This run uses the IHP SG13G2 PDK with a modified .lib file. The gates' delay, capacitance and power values were changed, so the results differ from those of the original IHP SG13G2. The other PDK files (.lef, .gds, wire RC) are unchanged.

<file path="config.mk">
export PLATFORM = ihp-sg13g2
export DESIGN_NAME = digit_pick_ctrl
export DESIGN_NICKNAME = d
export VERILOG_FILES = /design/src/rtl/digit_pkg.sv /design/src/rtl/digit_pick_ctrl.sv
export SDC_FILE = /design/constraint.sdc
export NUM_CORES = 1
export LEC_CHECK = 0
export ABC_AREA = 0
export BUFFER_PORTS_ARGS = -buffer_cell sg13g2_buf_4
export CORE_MARGIN = 22
export CORE_UTILIZATION = 36
export DETAILED_ROUTE_END_ITERATION = 12
export LIB_FILES = /design/modified/sg13g2_stdcell_typ_1p20V_25C.lib
export PLACE_DENSITY_LB_ADDON = 0.25
export SYNTH_ARGS = -nofsm -noshare
export SYNTH_HDL_FRONTEND = slang
export SYNTH_SLANG_ARGS = --single-unit
</file>
<file path="constraint.sdc">
create_clock -name sysclk -period 6.46 [get_ports sysclk]
set_clock_uncertainty 0.1 [all_clocks]
set_input_delay 0.323 -clock sysclk [delete_from_list [all_inputs] [get_ports sysclk]]
set_output_delay 0.323 -clock sysclk [all_outputs]
set_load 0.02 [all_outputs]
</file>
<file path="src/rtl/digit_pkg.sv">
// Shared definitions for the digit-pick sequencer.
// Holds the line-buffer geometry, datapath widths, the one-hot state
// encoding and the decimal shift-and-add helper used to build a line value.
package digit_pkg;

    localparam int LINE_MAX = 100;
    localparam int ADR_W    = 8;
    localparam int SUM_W    = 64;
    localparam int NDIG_W   = 4;

    // Search lower bound meaning "before index 0"; +1 wraps to address 0.
    localparam logic [ADR_W-1:0] ADR_NONE = '1;

    typedef enum logic [4:0] {
        ST_IDLE  = 5'b00001,
        ST_ISSUE = 5'b00010,
        ST_CAPT  = 5'b00100,
        ST_ACCUM = 5'b01000,
        ST_FIN   = 5'b10000
    } state_t;

    // v*10 + d built from shifts so no multiplier is inferred.
    function automatic logic [SUM_W-1:0] mul10_add(input logic [SUM_W-1:0] v,
                                                   input logic [3:0]       d);
        return (v << 3) + (v << 1) + SUM_W'(d);
    endfunction

endpackage

</file>
<file path="src/rtl/digit_pick_ctrl.sv">
// Digit-pick sequencer.
// For one line of the right-aligned BCD buffer, issues n_digits successive
// windows to the external max-digit search, captures each winner, builds the
// line value in binary and adds it into a running sum.
//
// Ports:
//   sysclk, reset_n            clock, synchronous active-low reset
//   start                      begin a line (sampled only in IDLE)
//   n_digits, line_len         line configuration, stable while busy
//   clr_sum                    zero the running sum
//   search_prev_adr/mask       window driven to the search
//   search_max_val/adr         search result
//   busy, done, err            status; err qualifies done
//   line_value, sum            last line value and running total
//
// state  | meaning
// IDLE   | waiting for start, configuration checked here
// ISSUE  | window registers drive the search, result settles
// CAPT   | capture digit/address, extend line value
// ACCUM  | add line value into sum
// FIN    | one-cycle done pulse (err for a rejected line)
module digit_pick_ctrl
    import digit_pkg::*;
(
    input  logic              sysclk,
    input  logic              reset_n,
    input  logic              start,
    input  logic [NDIG_W-1:0] n_digits,
    input  logic [6:0]        line_len,
    input  logic              clr_sum,
    output logic [ADR_W-1:0]  search_prev_adr,
    output logic [ADR_W-1:0]  search_mask,
    input  logic [3:0]        search_max_val,
    input  logic [ADR_W-1:0]  search_max_adr,
    output logic              busy,
    output logic              done,
    output logic              err,
    output logic [SUM_W-1:0]  line_value,
    output logic [SUM_W-1:0]  sum
);

    state_t            state_q;
    state_t            state_d;
    logic [NDIG_W-1:0] k_q;
    logic [ADR_W-1:0]  prev_q;
    logic [ADR_W-1:0]  mask_q;
    logic              err_q;
    logic              cfg_bad;
    logic              last_digit;
    logic [ADR_W-1:0]  capt_adr;

    assign cfg_bad = (n_digits == '0) || (line_len == '0) ||
                     (line_len > 7'(LINE_MAX)) || (7'(n_digits) > line_len);

    assign last_digit = (k_q == n_digits - NDIG_W'(1));

    // A zero digit means no winner: the search reports address 0, so the
    // window simply advances by one position.
    assign capt_adr = (search_max_val == 4'd0) ? prev_q + ADR_W'(1) : search_max_adr;

    assign search_prev_adr = prev_q;
    assign search_mask     = mask_q;

    always_ff @(posedge sysclk) begin
        if (!reset_n) begin
            state_q <= ST_IDLE;
        end else begin
            state_q <= state_d;
        end
    end

    always_comb begin
        state_d = state_q;
        busy    = 1'b0;
        done    = 1'b0;
        unique case (state_q)
            ST_IDLE: begin
                if (start) begin
                    state_d = cfg_bad ? ST_FIN : ST_ISSUE;
                end
            end
            ST_ISSUE: begin
                busy    = 1'b1;
                state_d = ST_CAPT;
            end
            ST_CAPT: begin
                busy    = 1'b1;
                state_d = last_digit ? ST_ACCUM : ST_ISSUE;
            end
            ST_ACCUM: begin
                busy    = 1'b1;
                state_d = ST_FIN;
            end
            ST_FIN: begin
                done    = 1'b1;
                state_d = ST_IDLE;
            end
            default: state_d = ST_IDLE;
        endcase
    end

    assign err = done & err_q;

    always_ff @(posedge sysclk) begin
        if (!reset_n) begin
            k_q        <= '0;
            prev_q     <= ADR_NONE;
            mask_q     <= '0;
            err_q      <= 1'b0;
            line_value <= '0;
            sum        <= '0;
        end else begin
            unique case (state_q)
                ST_IDLE: begin
                    if (start) begin
                        err_q <= cfg_bad;
                        if (!cfg_bad) begin
                            k_q        <= '0;
                            line_value <= '0;
                            // Wraps to ADR_NONE for a full-length line.
                            prev_q     <= ADR_W'(LINE_MAX - 1) - ADR_W'(line_len);
                            mask_q     <= ADR_W'(n_digits) - ADR_W'(1);
                        end
                    end
                end
                ST_CAPT: begin
                    line_value <= mul10_add(line_value, search_max_val);
                    prev_q     <= capt_adr;
                    if (!last_digit) begin
                        k_q    <= k_q + NDIG_W'(1);
                        mask_q <= mask_q - ADR_W'(1);
                    end
                end
                default: ;
            endcase

            // Clear coincident with ACCUM still counts the current line.
            if (state_q == ST_ACCUM) begin
                sum <= clr_sum ? line_value : sum + line_value;
            end else if (clr_sum) begin
                sum <= '0;
            end
        end
    end

endmodule

</file>
<file path="ihp-sg13g2_excerpts/config.mk">
# From ihp-sg13g2/config.mk (excerpt)
# A value set with ?= is a default, which the design's own settings replace.
export DONT_USE_CELLS += \
sg13g2_lgcp_1 \
sg13g2_sighold \
sg13g2_slgcp_1 \
sg13g2_dfrbp_2
export IO_PLACER_V ?= Metal2
export IO_PLACER_H ?= Metal3
export MIN_ROUTING_LAYER    ?= Metal2
export MAX_ROUTING_LAYER    ?= Metal5
</file>
<file path="ihp-sg13g2_excerpts/tech.lef">
# From ihp-sg13g2/lef/sg13g2_tech.lef (excerpt)
LAYER Metal1
  TYPE ROUTING ;
  DIRECTION HORIZONTAL ;
  PITCH 0.42 ;
  WIDTH 0.16 ;
END Metal1
LAYER Metal2
  TYPE ROUTING ;
  DIRECTION VERTICAL ;
  PITCH 0.48 ;
  WIDTH 0.20 ;
END Metal2
LAYER Metal3
  TYPE ROUTING ;
  DIRECTION HORIZONTAL ;
  PITCH 0.42 ;
  WIDTH 0.20 ;
END Metal3
LAYER Metal4
  TYPE ROUTING ;
  DIRECTION VERTICAL ;
  PITCH 0.48 ;
  WIDTH 0.20 ;
END Metal4
LAYER Metal5
  TYPE ROUTING ;
  DIRECTION HORIZONTAL ;
  PITCH 0.42 ;
  WIDTH 0.20 ;
END Metal5
# From ihp-sg13g2/lef/sg13g2_stdcell.lef (excerpt)
SITE CoreSite
  CLASS CORE ;
  SIZE 0.48 BY 3.78 ;
END CoreSite
</file>
<file path="ihp-sg13g2_excerpts/setRC.tcl">
# From ihp-sg13g2/setRC.tcl (excerpt)
# kohm/um and pF/um, for estimates until the routed wires are extracted.
set_layer_rc -layer Metal2 -resistance 2.53519E-03 -capacitance 1.69121E-04
set_layer_rc -layer Metal3 -resistance 1.54329E-03 -capacitance 1.82832E-04
set_layer_rc -layer Metal4 -resistance 6.31424E-04 -capacitance 1.66454E-04
set_layer_rc -layer Metal5 -resistance 6.84051E-04 -capacitance 8.57431E-05
set_wire_rc -signal -resistance 2.07259E-03 -capacitance 1.73072E-04
set_wire_rc -clock -resistance 2.48603E-03 -capacitance 1.44812E-04
</file>
<file path="ihp-sg13g2_excerpts/modified/cells.lib">
/* modified .lib: these are not the original PDK's values */
/* Excerpt of the modified library that the flow read. Cells: for some kinds of gate, the type with
   the most total area after synthesis of the first run. Some cells of the worst setup path after
   layout of the first run are included. Delay tables are given for some arcs of that path, cut to
   the rows and columns near its slews and loads. Of an arc's conditions, only those that set its
   delay on the path are kept. The other tables are samples, cut to their first index points.
   Everything else is left out. */
/* /design/modified/sg13g2_stdcell_typ_1p20V_25C.lib (modified) */
library (sg13g2_stdcell_typ_1p20V_25C) {
  delay_model : table_lookup;
  capacitive_load_unit (1,pf);
  leakage_power_unit : "1pW";
  time_unit : "1ns";
  voltage_unit : "1V";
  input_threshold_pct_fall : 50;
  input_threshold_pct_rise : 50;
  nom_voltage : 1.2;
  output_threshold_pct_fall : 50;
  output_threshold_pct_rise : 50;
  slew_lower_threshold_pct_fall : 20;
  slew_lower_threshold_pct_rise : 20;
  slew_upper_threshold_pct_fall : 80;
  slew_upper_threshold_pct_rise : 80;
  power_lut_template (POWER_7x7ds1) {
    variable_1 : input_transition_time;
    variable_2 : total_output_net_capacitance;
  }
  lu_table_template (TIMING_DELAY_7x7ds1) {
    variable_1 : input_net_transition;
    variable_2 : total_output_net_capacitance;
  }
  power_lut_template (passive_POWER_7x1ds1) {
    variable_1 : input_transition_time;
  }
  cell (sg13g2_a21oi_1) {
    area : 9.072;
    cell_leakage_power : 98.4502;
    pin (Y) {
      direction : "output";
      function : "!((A1*A2)+B1)";
      max_capacitance : 0.3;
    }
    pin (A1) {
      direction : "input";
      capacitance : 0.00358656;
    }
    pin (A2) {
      direction : "input";
      capacitance : 0.00362889;
    }
    pin (B1) {
      direction : "input";
      capacitance : 0.00342517;
    }
  }
  cell (sg13g2_a221oi_1) {
    area : 14.5152;
    pin (Y) {
      direction : "output";
      function : "!((A1*A2)+(B1*B2)+C1)";
      max_capacitance : 0.3;
      timing () {
        related_pin : "A2";
        timing_sense : negative_unate;
        timing_type : combinational;
        when : "(A1 * B1 * !B2 * !C1)";
        cell_rise (TIMING_DELAY_7x7ds1) {
          index_1 ("0.0186, 0.0966");
          index_2 ("0.001, 0.0234");
          values ( \
            "0.14709, 0.394666", \
            "0.184621, 0.433756" \
          );
        }
      }
    }
    pin (A1) {
      direction : "input";
      capacitance : 0.00353019;
    }
    pin (A2) {
      direction : "input";
      capacitance : 0.00357294;
    }
    pin (B1) {
      direction : "input";
      capacitance : 0.00348019;
    }
    pin (B2) {
      direction : "input";
      capacitance : 0.0035945;
    }
    pin (C1) {
      direction : "input";
      capacitance : 0.00339852;
    }
  }
  cell (sg13g2_and2_1) {
    area : 9.072;
    cell_leakage_power : 162.38;
    pin (X) {
      direction : "output";
      function : "(A*B)";
      max_capacitance : 0.3;
      timing () {
        related_pin : "B";
        timing_sense : positive_unate;
        timing_type : combinational;
        cell_fall (TIMING_DELAY_7x7ds1) {
          index_1 ("0.0966, 0.174");
          index_2 ("0.001, 0.0234");
          values ( \
            "0.17039, 0.27128", \
            "0.211508, 0.314757" \
          );
        }
      }
    }
    pin (A) {
      direction : "input";
      capacitance : 0.00310192;
    }
    pin (B) {
      direction : "input";
      capacitance : 0.00309407;
    }
  }
  cell (sg13g2_buf_1) {
    area : 7.2576;
    cell_leakage_power : 199.674;
    pin (X) {
      direction : "output";
      function : "A";
      max_capacitance : 0.3;
      timing () {
        related_pin : "A";
        timing_sense : positive_unate;
        timing_type : combinational;
        cell_rise (TIMING_DELAY_7x7ds1) {
          index_1 ("0.0966, 0.174, 0.3294");
          index_2 ("0.0234, 0.039, 0.0648");
          values ( \
            "0.226827, 0.29317, 0.402329", \
            "0.259584, 0.325801, 0.435144", \
            "0.30811, 0.374203, 0.483051" \
          );
        }
      }
    }
    pin (A) {
      direction : "input";
      capacitance : 0.00339508;
    }
  }
  cell (sg13g2_dfrbpq_1) {
    area : 48.9888;
    cell_leakage_power : 541.147;
    pin (Q) {
      direction : "output";
      function : "IQ";
      max_capacitance : 0.3;
      timing () {
        related_pin : "CLK";
        timing_sense : non_unate;
        timing_type : rising_edge;
        cell_rise (TIMING_DELAY_7x7ds1) {
          index_1 ("0.0186, 0.0966");
          index_2 ("0.0234, 0.039");
          values ( \
            "0.252574, 0.301954", \
            "0.29606, 0.345573" \
          );
        }
      }
    }
    pin (CLK) {
      direction : "input";
      capacitance : 0.0034621;
      internal_power () {
        rise_power (passive_POWER_7x1ds1) {
          index_1 ("0.0186, 0.0966");
          values ( \
            "0.00938978, 0.00906142" \
          );
        }
      }
    }
    pin (D) {
      direction : "input";
      capacitance : 0.00177452;
    }
    pin (RESET_B) {
      direction : "input";
      capacitance : 0.00635832;
    }
    ff (IQ,IQN) {
      clear : "RESET_B'";
      clocked_on : "CLK";
      next_state : "D";
    }
  }
  cell (sg13g2_inv_1) {
    area : 5.4432;
    cell_leakage_power : 106.475;
    pin (Y) {
      direction : "output";
      function : "!(A)";
      max_capacitance : 0.3;
      timing () {
        related_pin : "A";
        timing_sense : negative_unate;
        timing_type : combinational;
        cell_rise (TIMING_DELAY_7x7ds1) {
          index_1 ("0.0186, 0.0966");
          index_2 ("0.001, 0.0234, 0.039");
          values ( \
            "0.0191252, 0.0789541, 0.119167", \
            "0.0370451, 0.118462, 0.160278" \
          );
        }
      }
    }
    pin (A) {
      direction : "input";
      capacitance : 0.00358431;
    }
  }
  cell (sg13g2_mux2_1) {
    area : 18.144;
    cell_leakage_power : 399.069;
    pin (X) {
      direction : "output";
      function : "(!S*A0)+(S*A1)";
      max_capacitance : 0.3;
      timing () {
        related_pin : "S";
        timing_sense : positive_unate;
        timing_type : combinational;
        when : "(!A0 * A1)";
        cell_fall (TIMING_DELAY_7x7ds1) {
          index_1 ("0.0186, 0.0966, 0.174");
          index_2 ("0.001, 0.0234");
          values ( \
            "0.119054, 0.191513", \
            "0.152592, 0.225302", \
            "0.176757, 0.250946" \
          );
        }
      }
    }
    pin (A0) {
      direction : "input";
      capacitance : 0.00297519;
    }
    pin (A1) {
      direction : "input";
      capacitance : 0.00308653;
    }
    pin (S) {
      direction : "input";
      capacitance : 0.00540383;
    }
  }
  cell (sg13g2_nand2_1) {
    area : 7.2576;
    cell_leakage_power : 127.556;
    pin (Y) {
      direction : "output";
      function : "!(A*B)";
      max_capacitance : 0.3;
    }
    pin (A) {
      direction : "input";
      capacitance : 0.00349198;
    }
    pin (B) {
      direction : "input";
      capacitance : 0.00360353;
    }
  }
  cell (sg13g2_nand3_1) {
    area : 9.072;
    pin (Y) {
      direction : "output";
      function : "!(A*B*C)";
      max_capacitance : 0.3;
      timing () {
        related_pin : "C";
        timing_sense : negative_unate;
        timing_type : combinational;
        cell_fall (TIMING_DELAY_7x7ds1) {
          index_1 ("0.0186, 0.0966, 0.174");
          index_2 ("0.001, 0.0234");
          values ( \
            "0.0920133, 0.309946", \
            "0.133458, 0.360258", \
            "0.160821, 0.402795" \
          );
        }
      }
    }
    pin (A) {
      direction : "input";
      capacitance : 0.00348452;
    }
    pin (B) {
      direction : "input";
      capacitance : 0.00364148;
    }
    pin (C) {
      direction : "input";
      capacitance : 0.0036048;
    }
  }
  cell (sg13g2_nor2_1) {
    area : 7.2576;
    cell_leakage_power : 100.337;
    pin (Y) {
      direction : "output";
      function : "!(A+B)";
      max_capacitance : 0.3;
      timing () {
        related_pin : "A";
        timing_sense : negative_unate;
        timing_type : combinational;
        cell_rise (TIMING_DELAY_7x7ds1) {
          index_1 ("0.0186, 0.0966, 0.174");
          index_2 ("0.001, 0.0234");
          values ( \
            "0.039431, 0.162542", \
            "0.061674, 0.191798", \
            "0.0737599, 0.217324" \
          );
        }
      }
      internal_power () {
        related_pin : "B";
        rise_power (POWER_7x7ds1) {
          index_1 ("0.0186, 0.0966");
          index_2 ("0.001, 0.0234, 0.039");
          values ( \
            "0.00167468, 0.00198792, 0.0019898", \
            "0.00161214, 0.00179802, 0.00182465" \
          );
        }
      }
    }
    pin (A) {
      direction : "input";
      capacitance : 0.0044698;
    }
    pin (B) {
      direction : "input";
      capacitance : 0.00429102;
    }
  }
  cell (sg13g2_o21ai_1) {
    area : 9.072;
    cell_leakage_power : 134.238;
    pin (Y) {
      direction : "output";
      function : "!((A1+A2)*B1)";
      max_capacitance : 0.3;
      timing () {
        related_pin : "A2";
        timing_sense : negative_unate;
        timing_type : combinational;
        cell_fall (TIMING_DELAY_7x7ds1) {
          index_1 ("0.0186, 0.0966, 0.174, 0.3294");
          index_2 ("0.001, 0.0234");
          values ( \
            "0.0593768, 0.201846", \
            "0.0944741, 0.254799", \
            "0.11366, 0.298455", \
            "0.136356, 0.368756" \
          );
        }
      }
      internal_power () {
        related_pin : "B1";
        rise_power (POWER_7x7ds1) {
          index_1 ("0.0186, 0.0966, 0.174");
          index_2 ("0.001, 0.0234, 0.039");
          values ( \
            "0.00101842, 0.00132726, 0.00132267", \
            "0.000926194, 0.00118532, 0.00120876", \
            "0.00101536, 0.00109833, 0.00118033" \
          );
        }
      }
    }
    pin (A1) {
      direction : "input";
      capacitance : 0.00337155;
    }
    pin (A2) {
      direction : "input";
      capacitance : 0.0033406;
    }
    pin (B1) {
      direction : "input";
      capacitance : 0.00320963;
    }
  }
  cell (sg13g2_or2_1) {
    area : 9.072;
    cell_leakage_power : 137.874;
    pin (X) {
      direction : "output";
      function : "(A+B)";
      max_capacitance : 0.3;
    }
    pin (A) {
      direction : "input";
      capacitance : 0.0025675;
    }
    pin (B) {
      direction : "input";
      capacitance : 0.002389;
    }
  }
  cell (sg13g2_or4_1) {
    area : 14.5152;
    pin (X) {
      direction : "output";
      function : "(A+B+C+D)";
      max_capacitance : 0.3;
      timing () {
        related_pin : "B";
        timing_sense : positive_unate;
        timing_type : combinational;
        cell_fall (TIMING_DELAY_7x7ds1) {
          index_1 ("0.0186, 0.0966, 0.174");
          index_2 ("0.0234, 0.039");
          values ( \
            "0.241432, 0.278546", \
            "0.265447, 0.302723", \
            "0.283821, 0.321309" \
          );
        }
      }
    }
    pin (A) {
      direction : "input";
      capacitance : 0.00269136;
    }
    pin (B) {
      direction : "input";
      capacitance : 0.00259704;
    }
    pin (C) {
      direction : "input";
      capacitance : 0.00256297;
    }
    pin (D) {
      direction : "input";
      capacitance : 0.00247758;
    }
  }
  cell (sg13g2_tiehi) {
    area : 7.2576;
    cell_leakage_power : 57.4854;
    pin (L_HI) {
      direction : "output";
      function : "1";
    }
  }
  cell (sg13g2_xnor2_1) {
    area : 14.5152;
    cell_leakage_power : 188.924;
    pin (Y) {
      direction : "output";
      function : "!(A^B)";
      max_capacitance : 0.3;
    }
    pin (A) {
      direction : "input";
      capacitance : 0.00674615;
    }
    pin (B) {
      direction : "input";
      capacitance : 0.00610597;
    }
  }
  cell (sg13g2_xor2_1) {
    area : 14.5152;
    pin (X) {
      direction : "output";
      function : "(A^B)";
      max_capacitance : 0.3;
      timing () {
        related_pin : "A";
        timing_sense : non_unate;
        timing_type : combinational;
        cell_fall (TIMING_DELAY_7x7ds1) {
          index_1 ("0.0966, 0.174, 0.3294");
          index_2 ("0.001, 0.0234, 0.039");
          values ( \
            "0.0996941, 0.239851, 0.327587", \
            "0.125566, 0.28379, 0.375108", \
            "0.161567, 0.356325, 0.458214" \
          );
        }
      }
    }
    pin (A) {
      direction : "input";
      capacitance : 0.00689432;
    }
    pin (B) {
      direction : "input";
      capacitance : 0.00616273;
    }
  }
}
</file>
Results with the modified .lib:
[Word-level counts from Yosys, hierarchy flattened]
Index checks and enable logic that the tools add are counted.
W data, S select, Z words.
Storage, ports and cells
  register bits after elaboration: 154
  output and inout port bits: 147
  input port bits: 27
  word-level logic and storage cells: 64
Operators by class
  equality and inequality tests: 9
  $lt $le $gt $ge: 2
  multiplexer cells: 24
  bitwise operators: 1
  reductions and logical operators: 12
  $add $sub $neg: 9
Operators with widths (count)
  $mux W64: 5
  $add A64 B64 Y64: 2
  $pmux W64 S2: 1
  $add A64 B4 Y64: 1
  $mux W8: 6
  $pmux W8 S2: 2
  $pmux W5 S4: 1
  $mux W4: 4
  $mux W5: 2
  $add A8 B1 Y8 const B: 1
  $logic_not A4 Y1: 2
  $pmux W4 S2: 1
  $sub A7 B7 Y8 const A: 1
  $sub A8 B1 Y8 const B: 1
  $gt A4 B7 Y1: 1
  $gt A7 B7 Y1 const B: 1
  $logic_not A7 Y1: 1
  $ne A2 B2 Y1 const B: 3
  $eq A5 B1 Y1 const B: 1
  $eq A5 B2 Y1 const B: 1
  $eq A5 B3 Y1 const B: 1
  $eq A5 B4 Y1 const B: 1
  $eq A5 B5 Y1 const B: 1
  $sub A4 B1 Y5 const B: 1
  other kinds (11): 15

[Longest topological paths before layout]
Gate-level depths: netlist of the first run.
  depth in word-level cells: 7
  mapped depth: 24
  mapped depth without buffers: 17

[Least setup slack after synthesis of the first run]
No wires, ideal clock.
  kind: register -> register
  start: reg line_value[2]
  end: reg sum[37]
  stages on the path, launching flop included: 24
  period minus slack after synthesis: 4.567 ns
  data required time: 6.199 ns
  arrival: 4.306 ns
  setup slack: 1.893 ns
  path buffers: 6
  library setup time: 0.161 ns
  cells stage by stage: dfrbpq_1 -> buf_16 -> nand3_1 -> nand3_1 -> or3_1 -> buf_4 -> a221oi_1 -> buf_4 -> nand4_1 -> buf_4 -> and3_1 -> buf_4 -> o21ai_1 -> o21ai_1 -> buf_4 -> o21ai_1 -> nand3_1 -> a21oi_2 -> and2_2 -> o21ai_1 -> xnor2_1 -> nand2_2 -> nand4_1 -> o21ai_1
Between the ends
  word-level cells in the longest chain between the ends: 3
RTL lines
  from (decl): line digit_pick_ctrl.sv:38  | output logic [SUM_W-1:0] line_value,
  from (signal assigned): line digit_pick_ctrl.sv:127  | line_value <= mul10_add(line_value, search_max_val);
  $add A64 B64 Y64: line digit_pick_ctrl.sv:139  | sum <= clr_sum ? line_value : sum + line_value;
  $mux W64: line digit_pick_ctrl.sv:139
  $mux W64: line digit_pick_ctrl.sv:138  | if (state_q == ST_ACCUM) begin
  to (signal assigned): line digit_pick_ctrl.sv:139
  to (decl): line digit_pick_ctrl.sv:39  | output logic [SUM_W-1:0] sum
No other way between the ends.
A chain may end at the register's enable or synchronous reset.

[Final worst setup path of the first run]
  start: reg line_value[4]
  end: reg line_value[61]
Between the ends
  word-level cells in the longest chain between the ends: 3
RTL lines
  $add A64 B64 Y64: line digit_pkg.sv:25  | return (v << 3) + (v << 1) + SUM_W'(d);
  $add A64 B4 Y64: line digit_pkg.sv:25
  $pmux W64 S2: line digit_pick_ctrl.sv:113  | unique case (state_q)
No other way between the ends.

[The excerpt's cells in the synthesized netlist of the first run]
Instances and area
  dfrbpq_1: count 154, total area 7544.3 sq um
  o21ai_1: count 395, total area 3583.4 sq um
  nor2_1: count 340, total area 2467.6 sq um
  xnor2_1: count 169, total area 2453.1 sq um
  nand2_1: count 333, total area 2416.8 sq um
  a21oi_1: count 243, total area 2204.5 sq um
  buf_1: count 249, total area 1807.1 sq um
  nand3_1: count 157, total area 1424.3 sq um
  xor2_1: count 94, total area 1364.4 sq um
  a221oi_1: count 59, total area 856.4 sq um
  inv_1: count 149, total area 811.0 sq um
  and2_1: count 84, total area 762.0 sq um
  mux2_1: count 23, total area 417.3 sq um
  or2_1: count 36, total area 326.6 sq um
  or4_1: count 10, total area 145.2 sq um
  tiehi: count 1, total area 7.3 sq um
  types not in the excerpt (19): count 685, total area 7383.2 sq um
  total: count 3181, total area 35974.5 sq um

[Cell delays on the worst setup path of the routed design of the first run]
With extracted wires. A load is pins plus wire; the timer also models wire resistance, so a delay can differ from the table's value at that load.
Start of the path
  kind: register -> register
  launch clock arrival: 0.5733 ns
Arc by arc
  dfrbpq_1: timing arc CLK->Q, edges rise->rise, wire delay to the input 0.0000 ns, slew at the input 0.0378 ns, fanout 7, load capacitance 0.0335 pF, arc delay 0.2952 ns
  buf_1: timing arc A->X, edges rise->rise, wire delay to the input 0.0002 ns, slew at the input 0.1610 ns, fanout 6, load capacitance 0.0316 pF, arc delay 0.2886 ns
  buf_1: timing arc A->X, edges rise->rise, wire delay to the input 0.0002 ns, slew at the input 0.2050 ns, fanout 8, load capacitance 0.0420 pF, arc delay 0.3480 ns
  buf_1: timing arc A->X, edges rise->rise, wire delay to the input 0.0005 ns, slew at the input 0.2687 ns, fanout 8, load capacitance 0.0456 pF, arc delay 0.3827 ns
  xor2_1: timing arc A->X, edges rise->fall, wire delay to the input 0.0007 ns, slew at the input 0.2904 ns, fanout 3, load capacitance 0.0155 pF, arc delay 0.2729 ns
  nand2_1: timing arc B->Y, edges fall->rise, wire delay to the input 0.0001 ns, slew at the input 0.2085 ns, fanout 1, load capacitance 0.0046 pF, arc delay 0.1408 ns
  a22oi_1: timing arc A2->Y, edges rise->fall, wire delay to the input 0.0000 ns, slew at the input 0.1042 ns, fanout 2, load capacitance 0.0082 pF, arc delay 0.1410 ns
  and2_1: timing arc B->X, edges fall->fall, wire delay to the input 0.0000 ns, slew at the input 0.1201 ns, fanout 2, load capacitance 0.0088 pF, arc delay 0.2181 ns
  a221oi_1: timing arc B2->Y, edges fall->rise, wire delay to the input 0.0001 ns, slew at the input 0.0715 ns, fanout 2, load capacitance 0.0135 pF, arc delay 0.2963 ns
  or4_1: timing arc B->X, edges rise->rise, wire delay to the input 0.0004 ns, slew at the input 0.2828 ns, fanout 2, load capacitance 0.0082 pF, arc delay 0.1695 ns
  nand3_1: timing arc C->Y, edges rise->fall, wire delay to the input 0.0001 ns, slew at the input 0.0451 ns, fanout 1, load capacitance 0.0171 pF, arc delay 0.2643 ns
  a221oi_1: timing arc B1->Y, edges fall->rise, wire delay to the input 0.0005 ns, slew at the input 0.2618 ns, fanout 5, load capacitance 0.0389 pF, arc delay 0.6438 ns
  o21ai_1: timing arc A1->Y, edges rise->fall, wire delay to the input 0.0004 ns, slew at the input 0.6600 ns, fanout 1, load capacitance 0.0044 pF, arc delay 0.2531 ns
  a21oi_1: timing arc B1->Y, edges fall->rise, wire delay to the input 0.0000 ns, slew at the input 0.1830 ns, fanout 1, load capacitance 0.0042 pF, arc delay 0.1389 ns
  o21ai_1: timing arc A1->Y, edges rise->fall, wire delay to the input 0.0000 ns, slew at the input 0.1091 ns, fanout 7, load capacitance 0.0431 pF, arc delay 0.3979 ns
  a21oi_1: timing arc A2->Y, edges fall->rise, wire delay to the input 0.0008 ns, slew at the input 0.3939 ns, fanout 2, load capacitance 0.0081 pF, arc delay 0.2312 ns
  o21ai_1: timing arc A2->Y, edges rise->fall, wire delay to the input 0.0000 ns, slew at the input 0.1665 ns, fanout 1, load capacitance 0.0049 pF, arc delay 0.1436 ns
  and2_1: timing arc B->X, edges fall->fall, wire delay to the input 0.0000 ns, slew at the input 0.1315 ns, fanout 1, load capacitance 0.0033 pF, arc delay 0.1994 ns
  or4_1: timing arc B->X, edges fall->fall, wire delay to the input 0.0000 ns, slew at the input 0.0450 ns, fanout 4, load capacitance 0.0260 pF, arc delay 0.2557 ns
  mux2_1: timing arc S->X, edges fall->fall, wire delay to the input 0.0004 ns, slew at the input 0.1008 ns, fanout 1, load capacitance 0.0056 pF, arc delay 0.1688 ns
  a221oi_1: timing arc A2->Y, edges fall->rise, wire delay to the input 0.0001 ns, slew at the input 0.0488 ns, fanout 1, load capacitance 0.0029 pF, arc delay 0.1823 ns
At the end point
  arrival: 6.0099 ns
  data required time: 6.7578 ns
  setup slack: 0.7479 ns

Results with the modified .lib:
==> results.rst, run 1 <==
.. list-table::
   :header-rows: 1

   * - Metric
     - Value
   * - Total of flip-flops plus latches after synthesis
     - 154
   * - Largest net degree at the start of global routing
     - 17
   * - Worst Setup End Kind
     - flip-flop
   * - Die Width
     - 360.1 µm
   * - Area of the core region
     - 99090 µm²
   * - Clock latency on the worst-skew pair
     - 600 ps
   * - CP Launch Type
     - flip-flop
   * - Routed via count divided by cell count
     - 6.252
   * - Clock transition at the registers of the reported paths
     - 40 ps
   * - Die outline area
     - 129700 µm²
   * - Number of sinks on the clock net
     - 154
   * - Initial antenna violation count
     - 0
   * - Mean routed wirelength per cell
     - 26.43 µm
   * - Critical path start-end classification
     - reg -> reg
   * - Minimum setup slack after placement
     - 522.6 ps
   * - Maximum ir drop on the vdd rail
     - 2.363 mV
   * - # diodes
     - 0
   * - Post-synthesis instance area
     - 35980 µm²
   * - Drt initial violations
     - 1144
   * - Clock tree from TritonCTS
     - done
   * - Hold violation count in the final report
     - 0
   * - Count of unique library cells instantiated by Yosys
     - 35
   * - Setup violation total in the final timing report
     - 0
   * - Final Critical Period
     - 5712 ps
   * - Cell count after synthesis
     - 3181
   * - Residual DRC count
     - 0
   * - Pin slew with the least headroom to its limit
     - 790.9 ps
   * - Remaining global-route overflow
     - 0
   * - Post-DP HPWL
     - 76.37 mm
   * - Post-synthesis sequential area ratio
     - 20.97%
   * - Metal4 WL
     - 2.433 mm
   * - Clock tree buffer depth
     - 3
   * - Critical path fanouts, max
     - 8
   * - Chain of cells forming the critical path
     - buf_1 > buf_1 > buf_1 > xor2_1 > nand2_1 > a22oi_1 > and2_1 > a221oi_1 > or4_1 > nand3_1 > a221oi_1 > o21ai_1 > a21oi_1 > o21ai_1 > a21oi_1 > o21ai_1 > and2_1 > or4_1 > mux2_1 > a221oi_1
   * - Power share of the clock group
     - 48.5%
   * - Data required time at the worst endpoint
     - 6760 ps
   * - Net switching component of the power
     - 0.7033 mW
   * - Detailed-routed wire length on Metal3
     - 48.23 mm
   * - Top achievable clock speed
     - 175.1 MHz
   * - Yosys synthesis warning count
     - 1
   * - Final TNS setup
     - 0 ps
   * - Proportion of total power due to net switching
     - 27.87%
   * - Overall power
     - 2.524 mW
   * - Count of pins on the block boundary
     - 174
   * - Worst slew slack as a fraction of its limit
     - 68.46%
   * - Critical path buffers and inverters
     - 3
   * - Cell with the largest stage delay on the worst path
     - sg13g2_a221oi_1
   * - Average cell area after synthesis
     - 11.31 µm²
   * - Total clock buffers created by CTS
     - 49
   * - Fraction of power consumed by combinational cells
     - 7.1%
   * - Number of tap cells added at floorplan
     - 0
   * - Violations in the final reports
     - fanout limit
   * - Vias in the first global route
     - 22200
   * - Internal
     - 1.817 mW
   * - Net count, final
     - 3617
   * - Wire length of the first global-routing pass
     - 147.2 mm
   * - Area fraction of the dominant cell type after synthesis
     - 20.97%
   * - Final period util
     - 88.42%
   * - Standard-cell rows
     - 83
   * - Min-Delay Path Class
     - in -> reg
   * - Unrepaired setup endpoints after global routing
     - no
   * - Most repeated cell in the gate-level netlist after synthesis
     - sg13g2_o21ai_1
   * - Max stage delay on crit path
     - 640 ps
   * - Pins over their fanout limit
     - 1
   * - LEAKAGE
     - 3897 nW
   * - Total number of H-tree levels
     - 5
   * - Vias
     - 22470
   * - Share of cells above drive strength 1
     - 6.706%
   * - Library cell occupying the most area in the post-synthesis netlist
     - sg13g2_dfrbpq_1
   * - Routability congestion estimate from global placement
     - 0.5396
   * - Clock tree root driver cell
     - sg13g2_buf_16
   * - Data arrival time of the critical path
     - 6010 ps
   * - Overall routed net length
     - 95.00 mm
   * - Delay-heaviest family, CP
     - compound AO/OA/AOI/OAI gates
   * - Cell types with the highest counts after synthesis
     - 395 x sg13g2_o21ai_1, 340 x sg13g2_nor2_1, 333 x sg13g2_nand2_1
   * - Max cap viols
     - 0
   * - Prevailing post-synth register cell
     - sg13g2_dfrbpq_1
   * - Effective utilization at floorplan
     - 36.31%
   * - Count of buffers from port buffering
     - 173
   * - Die height
     - 360.1 µm
   * - DR pass1 iterations
     - 5
   * - Number of gates resized after CTS
     - 0
   * - Run status
     - complete, but fails checks
   * - Fraction of power consumed by sequential logic
     - 44.4%
   * - Pins Over Slew Limit
     - 0
   * - Leading cell types by total area after synthesis
     - sg13g2_dfrbpq_1 21%, sg13g2_o21ai_1 10%, sg13g2_nor2_1 6.9%
   * - Global-route usage over all layers
     - 9.393%
   * - Total routed wire length on the Metal2 layer
     - 44.22 mm
   * - Post-synthesis to final-layout area growth
     - 16.24%
   * - Ratio of total power to cell area
     - 60.34 nW/µm²
   * - Antenna violation net count after detailed routing
     - 0
   * - Slack of the worst reg-to-reg path
     - 750 ps
   * - Final setup margin
     - 747.9 ps
==> cell families (layout without fill, tap and decap cells) <==
logic type / count (synthesis) / after routing / share of synthesized area [%]
compound gates: 901 / 901 / 25.01
xor+xnor: 263 / 263 / 10.61
buf+inv: 490 / 750 / 10.21
flops: 154 / 154 / 20.97
mux: 23 / 23 / 1.160
other cells: 1 / 154 / 0.02017
simple gates: 1349 / 1349 / 32.02
==> power by group through the flow <==
stage	Clock, mW	Combinational [mW]	Sequential (mW)
after global routing	1.29	0.200	1.12
after CTS	1.24	0.179	1.12
after detailed placement	0	0.174	1.13
after floorplan	0	0.114	1.13
final	1.22	0.180	1.12
after global placement	0	0.174	1.13
==> worst min-delay path, delay by kind of cell <==
family                 cells  cell delay (ps)
AO/OA/AOI/OAI              2              160
buffers and inverters      1              100
AND/OR/NAND/NOR            2              130
==> layout by cell type (no fill, tap or decap), drive strengths merged <==
cell type,instances
dfrbpq,154
dlygate4sd3,11
nand2,335
tiehi,154
nand3b,25
nor2b,38
a221oi,59
nand4,40
or4,10
nand2b,75
a22oi,133
nor4,27
o21ai,395
xnor2,169
or2,36
a21oi,247
a21o,67
nand3,157
buf,584
nor2,340
xor2,94
mux2,23
or3,17
and3,31
inv,155
and4,10
nor3,123
and2,85
==> per-layer routing <==
| metal | GRT usage (%) | vias to the layer above | share of wire, % |
|---|---|---|---|
| Metal1 | - | 11670 | - |
| Metal2 | 20.38 | 10350 | 47 |
| Metal3 | 17.37 | 438 | 51 |
| Metal4 | 0.03546 | 12 | 2.6 |
| Metal5 | 0 | - | 0.12 |
==> layout make-up <==
cell class,count,area (µm²)
Timing Repair Buffer,546,5340
Clock buffer,49,2223
Tie cell,154,1118
Clock inverter,6,32.66
Multi-Input combinational cell,2536,24750
Inverter,149,811.0
Sequential cell,154,7544
Fill cell,6542,57270
==> path summary, 6_finish.rpt <==
path / cells after the start / end / startpoint
setup / recovery: 20 / line_value[61]$_SDFFE_PN0P_ / line_value[4]$_SDFFE_PN0P_
hold / removal: 5 / search_prev_adr[5]$_SDFFE_PN1P_ / search_max_adr[5]
setup reg to reg: 20 / line_value[61]$_SDFFE_PN0P_ / line_value[4]$_SDFFE_PN0P_
hold reg to reg: 2 / search_mask[7]$_SDFFE_PN0P_ / search_mask[7]$_SDFFE_PN0P_
==> sequential cells by signal, indices dropped and copies added, names as in the netlist <==
register         count
err_q                1
k_q                  4
line_value          64
search_mask          8
search_prev_adr      8
state_q              5
sum                 64
==> through the flow <==
step	utilization [%]	instance area [µm²]	hold slack [ps]	std cells
floorplan	-	37090	290.2	3334
global placement	39.73	39370	287.0	3527
detailed placement	39.73	39370	298.8	3527
CTS	42.19	41810	4.467	3593
global route	42.21	41820	32.22	3594
finish	42.21	41820	96.04	3594
==> timing repair <==
action / in CTS / in global routing
hold endpoints to repair: 12 / 0
endpoints found under the setup margin: 0 / 1
hold buffers: 11 / 0
setup buffers: 0 / 1
Note: power is estimated with default switching activity, not from simulation.
==> inputs of run 2 (changes only) <==
CORE_UTILIZATION = 39   (was 36)
Results with the modified .lib:
==> results.rst, run 2 (synthesis gave the netlist of run 1 again) <==
.. list-table::
   :header-rows: 1

   * - Metric
     - Value
   * - Final Critical Period
     - 5911 ps (+198.8 ps)
   * - CP Launch Type
     - flip-flop
   * - Data arrival time of the critical path
     - 6220 ps (+210 ps)
   * - Ratio of total power to cell area
     - 60.82 nW/µm² (+0.79%)
   * - Post-DP HPWL
     - 74.67 mm (-2.2%)
   * - Most common library cell in the layout ignoring fill and taps
     - sg13g2_o21ai_1
   * - Number of sinks on the clock net
     - 154 (unchanged)
   * - Routed via count divided by cell count
     - 6.301 (+0.79%)
   * - Total routed wire length on the Metal2 layer
     - 46.06 mm (+4.2%)
   * - Vias in the first global route
     - 21720 (-2.1%)
   * - Data required time at the worst endpoint
     - 6770 ps (about the same)
   * - Metal2 usage
     - 23.42% (+3.0 points)
   * - Pins over their fanout limit
     - 1 (unchanged)
   * - Register-to-Register Path Depth
     - 19 (-5.0%)
   * - Registers with the most flip-flops
     - line_value: 64 flops, sum: 64 flops
   * - Metal4 WL
     - 4.401 mm (+81%)
   * - Vias
     - 22540 (+0.31%)
   * - Worst Setup End Kind
     - flip-flop
   * - Max cap viols
     - 0 (unchanged)
   * - Largest net degree at the start of global routing
     - 17 (unchanged)
   * - Antenna violation net count after detailed routing
     - 0 (unchanged)
   * - Detailed-routed wire length on Metal3
     - 42.84 mm (-11%)
   * - Pins Over Slew Limit
     - 0 (unchanged)
   * - Share of cells above drive strength 1
     - 6.849% (+0.14 points)
   * - Total number of H-tree levels
     - 5 (unchanged)
   * - Top achievable clock speed
     - 169.2 MHz (-3.4%)
   * - Critical path start-end classification
     - reg -> reg
   * - Net count, final
     - 3600 (-0.47%)
   * - Clock tree from TritonCTS
     - done
   * - Final period util
     - 91.50% (+3.1 points)
   * - Number of inserted filler cells in the final layout
     - 5910 (-9.7%)
   * - # diodes
     - 0 (unchanged)
   * - DR pass1 iterations
     - 6 (+1)
   * - Number of tap cells added at floorplan
     - 0 (unchanged)
   * - Top library cells by usage in the layout, fill and taps aside
     - 395 x sg13g2_o21ai_1, 340 x sg13g2_nor2_1, 334 x sg13g2_buf_1
   * - Run status
     - complete, but fails checks
   * - Clock latency on the worst-skew pair
     - 600 ps (about the same)
   * - Count of pins on the block boundary
     - 174 (unchanged)
   * - Unrepaired setup endpoints after global routing
     - no
   * - Fraction of the core area covered by cells at the end of the flow
     - 45.44% (+3.2 points)
   * - Most utilized layer in the global route result
     - Metal2
   * - Critical path fanouts, max
     - 8 (unchanged)
   * - Standard-cell rows
     - 80 (-3.6%)
   * - Worst flop-to-flop path startpoint
     - line_value[3]$_SDFFE_PN0P_
   * - Violations in the final reports
     - fanout limit
   * - Endpoint of the worst-slack reg-to-reg timing path
     - line_value[62]$_SDFFE_PN0P_
   * - LEAKAGE
     - 3456 nW (-11%)
   * - Count of buffers from port buffering
     - 173 (unchanged)
   * - Maximum ir drop on the vdd rail
     - 1.268 mV (-46%)
   * - Area of the core region
     - 91740 µm² (-7.4%)
   * - Minimum setup slack after placement
     - 565.1 ps (+42.47 ps)
   * - Clock tree root driver cell
     - sg13g2_buf_16
   * - CP Launch Point
     - line_value[3]$_SDFFE_PN0P_
   * - Effective utilization at floorplan
     - 39.22% (+2.9 points)
   * - Worst hold path cell count
     - 4 (-1)
   * - Mean routed wirelength per cell
     - 26.10 µm (-1.3%)
   * - Setup violation total in the final timing report
     - 0 (unchanged)
   * - Initial antenna violation count
     - 0 (unchanged)
   * - Final setup margin
     - 549.1 ps (-198.8 ps)
   * - Drt initial violations
     - 1348 (+18%)
   * - Die Width
     - 347.7 µm (-3.4%)
   * - Origin of the worst min-delay path
     - line_len[2]
   * - Global-route usage over all layers
     - 9.928% (+0.53 points)
   * - Slack of the worst reg-to-reg path
     - 550 ps (-200 ps)
   * - Number of gates resized after CTS
     - 0 (unchanged)
   * - Worst slew slack as a fraction of its limit
     - 66.01% (-2.4 points)
   * - Overall routed net length
     - 93.36 mm (-1.7%)
   * - Clock tree buffer depth
     - 3 (unchanged)
   * - Total clock buffers created by CTS
     - 49 (unchanged)
   * - Clock transition at the registers of the reported paths
     - 40 ps (about the same)
   * - Post-synthesis to final-layout area growth
     - 15.85%
   * - Metal3 routing resource usage after global routing
     - 16.64% (-0.73 points)
   * - Residual DRC count
     - 0 (unchanged)
   * - Hold violation count in the final report
     - 0 (unchanged)
   * - Die height
     - 347.7 µm (-3.4%)
   * - Pin slew with the least headroom to its limit
     - 852.1 ps (+61.23 ps)
   * - Die outline area
     - 120900 µm² (-6.8%)
   * - Metal4 global-route usage
     - 0.3180% (+0.28 points)
   * - Routability congestion estimate from global placement
     - 0.5379 (-0.32%)
   * - Critical path endpoint
     - line_value[62]$_SDFFE_PN0P_
   * - Min-Delay Path Class
     - in -> reg
   * - Remaining global-route overflow
     - 0 (unchanged)
   * - Final TNS setup
     - 0 ps (unchanged)
   * - Wire length of the first global-routing pass
     - 144.3 mm (-1.9%)
## run 2: changes by cell type in the layout (fill, tap and decap cells not counted), sizes merged
cell / previous run / this run
buf: 584 / 569
dlygate4sd3: 11 / 9
## run 2: final cells by class
| cell class | count | area [µm²] | area share (%) |
|---|---|---|---|
| inverter | 149 | 811.0 | 1.946 |
| timing repair buffer | 529 | 5200 | 12.48 |
| multi-input combinational | 2536 | 24750 | 59.39 |
| clock inverter | 6 | 32.66 | 0.07835 |
| sequential | 154 | 7544 | 18.10 |
| tie | 154 | 1118 | 2.681 |
| clock buffer | 49 | 2223 | 5.332 |
## run 2: worst max-delay path: stages, from the launching register on
cell             delay [ps]
sg13g2_dfrbpq_1         230
sg13g2_buf_1            300
sg13g2_buf_1            370
sg13g2_xnor2_1          380
sg13g2_nor3_1           140
sg13g2_or3_1            150
sg13g2_a221oi_1         260
sg13g2_nand2_1          410
sg13g2_a21oi_1          290
sg13g2_o21ai_1          260
sg13g2_o21ai_1          330
sg13g2_o21ai_1          580
sg13g2_a21oi_2          250
sg13g2_a22oi_1          160
sg13g2_nor3_1           380
sg13g2_o21ai_1          350
sg13g2_nor2b_1          150
sg13g2_a221oi_1         280
sg13g2_xor2_1           260
sg13g2_o21ai_1          110
## run 2: power breakdown
part / internal [mW] / total [mW] / switching, mW
combinational: 0.0452 / 0.179 / 0.133
clock: 0.664 / 1.24 / 0.568
sequential: 1.11 / 1.12 / 0.0140
total: 1.82 / 2.54 / 0.716
## run 2: what timing repair did
item                                   in CTS  in global routing
endpoints found under the hold margin      10                  0
hold buffers                                9                  0
setup buffers                               0                  1
setup endpoints to repair                   0                  3
## run 2: how the worst min path moves through the flow
stage,slack (ps),to
2_1_floorplan,290,k_q[3]$_SDFFE_PN0P_
3_3_place_gp,290,search_mask[4]$_SDFFE_PN0P_
3_5_place_dp,300,search_mask[4]$_SDFFE_PN0P_
4_1_cts,4,search_prev_adr[2]$_SDFFE_PN1P_
5_1_grt,20,search_prev_adr[0]$_SDFFE_PN1P_
6_report,100,search_prev_adr[2]$_SDFFE_PN1P_
## run 2: layer usage
metal,up-vias,share of wire (%)
Metal4,11,4.7
Metal3,641,46
Metal1,11650,-
Metal5,-,0.059
Metal2,10240,49
## run 2: per-stage QoR
stage                     cells  total power [mW]  hold slack [ps]  instance area (µm²)
after floorplan            3334             1.248            290.2                37090
after global placement     3512             1.309            286.9                39270
after detailed placement   3512             1.309            298.4                39270
after CTS                  3576             2.553            4.110                41670
after global routing       3577             2.626            21.48                41680
final                      3577             2.535            100.5                41680
==> inputs of run 3 (changes only) <==
CORE_ASPECT_RATIO = 1.2   (was default)
SLEW_MARGIN = 20   (was default)
Results with the modified .lib:
==> results.rst, run 3 (synthesis gave the netlist of run 1 again) <==
.. list-table::
   :header-rows: 1

   * - Metric
     - Value
   * - Slack of the worst reg-to-reg path
     - 620 ps (+70 ps)
   * - Vias in the first global route
     - 21540 (-0.82%)
   * - Footprint of the multi-input gates
     - 24750 µm² (unchanged)
   * - Data arrival time of the critical path
     - 6130 ps (-90 ps)
   * - Total clock buffers created by CTS
     - 49 (unchanged)
   * - Max stage delay on crit path
     - 620 ps (+40 ps)
   * - Net count, final
     - 3606 (+0.17%)
   * - Ratio of total power to cell area
     - 60.45 nW/µm² (-0.62%)
   * - Worst hold path cell count
     - 5 (+1)
   * - Sequential standard cell area
     - 7544 µm² (unchanged)
   * - Top library cells by usage in the layout, fill and taps aside
     - 395 x sg13g2_o21ai_1, 347 x sg13g2_buf_1, 340 x sg13g2_nor2_1
   * - Routability congestion estimate from global placement
     - 0.5323 (-1.0%)
   * - Most common library cell in the layout ignoring fill and taps
     - sg13g2_o21ai_1
   * - Final period util
     - 90.47% (-1.0 points)
   * - Vias
     - 22560 (+0.084%)
   * - Top achievable clock speed
     - 171.1 MHz (+1.1%)
   * - Endpoint of the worst-slack reg-to-reg timing path
     - line_value[62]$_SDFFE_PN0P_
   * - Pins over their fanout limit
     - 1 (unchanged)
   * - Clock tree from TritonCTS
     - done
   * - Worst flop-to-flop path startpoint
     - line_value[19]$_SDFFE_PN0P_
   * - Wire length of the first global-routing pass
     - 144.0 mm (-0.24%)
   * - Final Critical Period
     - 5844 ps (-66.80 ps)
   * - Maximum ir drop on the vdd rail
     - 3.369 mV (+170%)
   * - Worst slew slack as a fraction of its limit
     - 67.39% (+1.4 points)
   * - Origin of the worst min-delay path
     - search_max_adr[3]
   * - Run status
     - complete, but fails checks
   * - # diodes
     - 0 (unchanged)
   * - Pin slew with the least headroom to its limit
     - 817.6 ps (-34.50 ps)
   * - Initial antenna violation count
     - 0 (unchanged)
   * - Die outline area
     - 121000 µm² (about the same)
   * - Total routed wire length on the Metal2 layer
     - 45.90 mm (-0.35%)
   * - Min-Delay Path Class
     - in -> reg
   * - Effective utilization at floorplan
     - 39.50% (+0.28 points)
   * - Clock tree buffer depth
     - 3 (unchanged)
   * - Worst Hold End
     - search_prev_adr[3]$_SDFFE_PN1P_
   * - Critical path fanouts, max
     - 8 (unchanged)
   * - Clock transition at the registers of the reported paths
     - 40 ps (about the same)
   * - Share of cells above drive strength 1
     - 6.615% (-0.23 points)
   * - Placed insts
     - 3516 (+0.11%)
   * - Total number of H-tree levels
     - 5 (unchanged)
   * - Largest net degree at the start of global routing
     - 17 (unchanged)
   * - Cell with the largest stage delay on the worst path
     - sg13g2_o21ai_1
   * - Metal4 WL
     - 3.498 mm (-21%)
   * - Clock latency on the worst-skew pair
     - 570 ps (-30 ps)
   * - Register-to-Register Path Depth
     - 19 (unchanged)
   * - Standard-cell rows
     - 87 (+8.8%)
   * - Registers with the most flip-flops
     - line_value: 64 flops, sum: 64 flops
   * - Post-DP HPWL
     - 75.38 mm (+0.96%)
   * - Number of inserted filler cells in the final layout
     - 5921 (+0.19%)
   * - CP Launch Type
     - flip-flop
   * - Max cap viols
     - 0 (unchanged)
   * - Die height
     - 376.7 µm (+8.3%)
   * - Number of tap cells added at floorplan
     - 0 (unchanged)
   * - Number of sinks on the clock net
     - 154 (unchanged)
   * - LEAKAGE
     - 3400 nW (-1.6%)
   * - Data required time at the worst endpoint
     - 6750 ps (-20 ps)
   * - Setup violation total in the final timing report
     - 0 (unchanged)
   * - Mean routed wirelength per cell
     - 26.11 µm (about the same)
   * - Die Width
     - 321.3 µm (-7.6%)
   * - DR pass1 iterations
     - 7 (+1)
   * - Hold violation count in the final report
     - 0 (unchanged)
   * - Overall routed net length
     - 93.56 mm (+0.22%)
   * - Worst Setup End Kind
     - flip-flop
   * - Final TNS setup
     - 0 ps (unchanged)
   * - Area of the core region
     - 91080 µm² (-0.71%)
   * - Post-synthesis to final-layout area growth
     - 15.97%
   * - Violations in the final reports
     - fanout limit
   * - Delay-heaviest family, CP
     - compound AO/OA/AOI/OAI gates
   * - Residual DRC count
     - 0 (unchanged)
   * - Critical path buffers and inverters
     - 2 (unchanged)
   * - Chain of cells forming the critical path
     - buf_2 > buf_1 > nand2_1 > nand2b_1 > o21ai_1 > o21ai_1 > nand4_1 > o21ai_1 > nand4_1 > o21ai_1 > o21ai_1 > a21oi_2 > a22oi_1 > nor3_1 > o21ai_1 > nor2b_1 > a221oi_1 > xor2_1 > o21ai_1
   * - Final setup margin
     - 615.9 ps (+66.80 ps)
   * - Critical path start-end classification
     - reg -> reg
   * - Drt initial violations
     - 1094 (-19%)
   * - Detailed-routed wire length on Metal3
     - 44.08 mm (+2.9%)
   * - Cell occurring most often along the worst timing path
     - sg13g2_o21ai_1
   * - Count of pins on the block boundary
     - 174 (unchanged)
   * - Layout Cells excl Fill
     - 3583 (+0.17%)
   * - Global-route usage over all layers
     - 9.890% (-0.037 points)
   * - Clock tree root driver cell
     - sg13g2_buf_16
   * - Minimum setup slack after placement
     - 526.4 ps (-38.71 ps)
   * - Routed via count divided by cell count
     - 6.296 (about the same)
   * - Pins Over Slew Limit
     - 0 (unchanged)
   * - Remaining global-route overflow
     - 0 (unchanged)
   * - Count of buffers from port buffering
     - 173 (unchanged)
   * - Unrepaired setup endpoints after global routing
     - no
   * - Antenna violation net count after detailed routing
     - 0 (unchanged)
-- run 3: worst min-delay path, stage by stage --
cell,delay (ps)
sg13g2_buf_4,100
sg13g2_o21ai_1,110
sg13g2_nor2_1,70
sg13g2_a21oi_1,50
sg13g2_nand2_1,60
-- run 3: layer usage --
layer,vias to the layer above,share of wire [%],track usage [%]
Metal5,-,0.086,0
Metal4,14,3.7,0.08014
Metal3,549,47,16.85
Metal2,10340,49,23.21
Metal1,11660,-,-
-- run 3: stage by stage --
stage          cell area (µm²)  util, %  hold slack, ps  power, mW
3_5_place_dp             39290    43.13           301.8      1.310
5_1_grt                  41730    45.81           50.12      2.605
3_3_place_gp             39290    43.13           294.7      1.310
2_1_floorplan            37090        -           290.2      1.248
6_report                 41730    45.81           114.6      2.522
4_1_cts                  41700    45.79           15.92      2.536
-- run 3: power by group --
| part | switching, mW | total, mW | internal (mW) |
|---|---|---|---|
| registers | 0.0139 | 1.12 | 1.11 |
| logic | 0.135 | 0.181 | 0.0458 |
| clock network | 0.554 | 1.22 | 0.664 |
-- run 3: area by class of cell --
class	instances	area share, %
repair buffers	535	12.57
multi-input cells	2536	59.32
flip-flops and latches	154	18.08
clock buffers	49	5.327
inverters	149	1.944
clock inverters	6	0.07827
tie cells	154	2.679
-- run 3: what timing repair did --
item | 4_1_cts | 5_1_grt
setup buffers | 0 | 2
gates resized for setup | 0 | 0
endpoints found under the hold margin | 13 | 0
hold buffers | 10 | 0
endpoints found under the setup margin | 0 | 4
-- run 3: how the worst max path moves through the flow --
stage | start | end | slack, ps | depth (start not counted)
6_report | line_value[19]$_SDFFE_PN0P_ | line_value[62]$_SDFFE_PN0P_ | 620 | 19
2_1_floorplan | line_value[2]$_SDFFE_PN0P_ | sum[37]$_SDFFE_PN0P_ | 1890 | 23
3_5_place_dp | line_value[2]$_SDFFE_PN0P_ | sum[37]$_SDFFE_PN0P_ | 530 | 18
5_1_grt | line_value[19]$_SDFFE_PN0P_ | line_value[62]$_SDFFE_PN0P_ | 0.7 | 19
4_1_cts | line_value[2]$_SDFFE_PN0P_ | sum[37]$_SDFFE_PN0P_ | 480 | 18
3_3_place_gp | line_value[4]$_SDFFE_PN0P_ | line_value[61]$_SDFFE_PN0P_ | 580 | 20
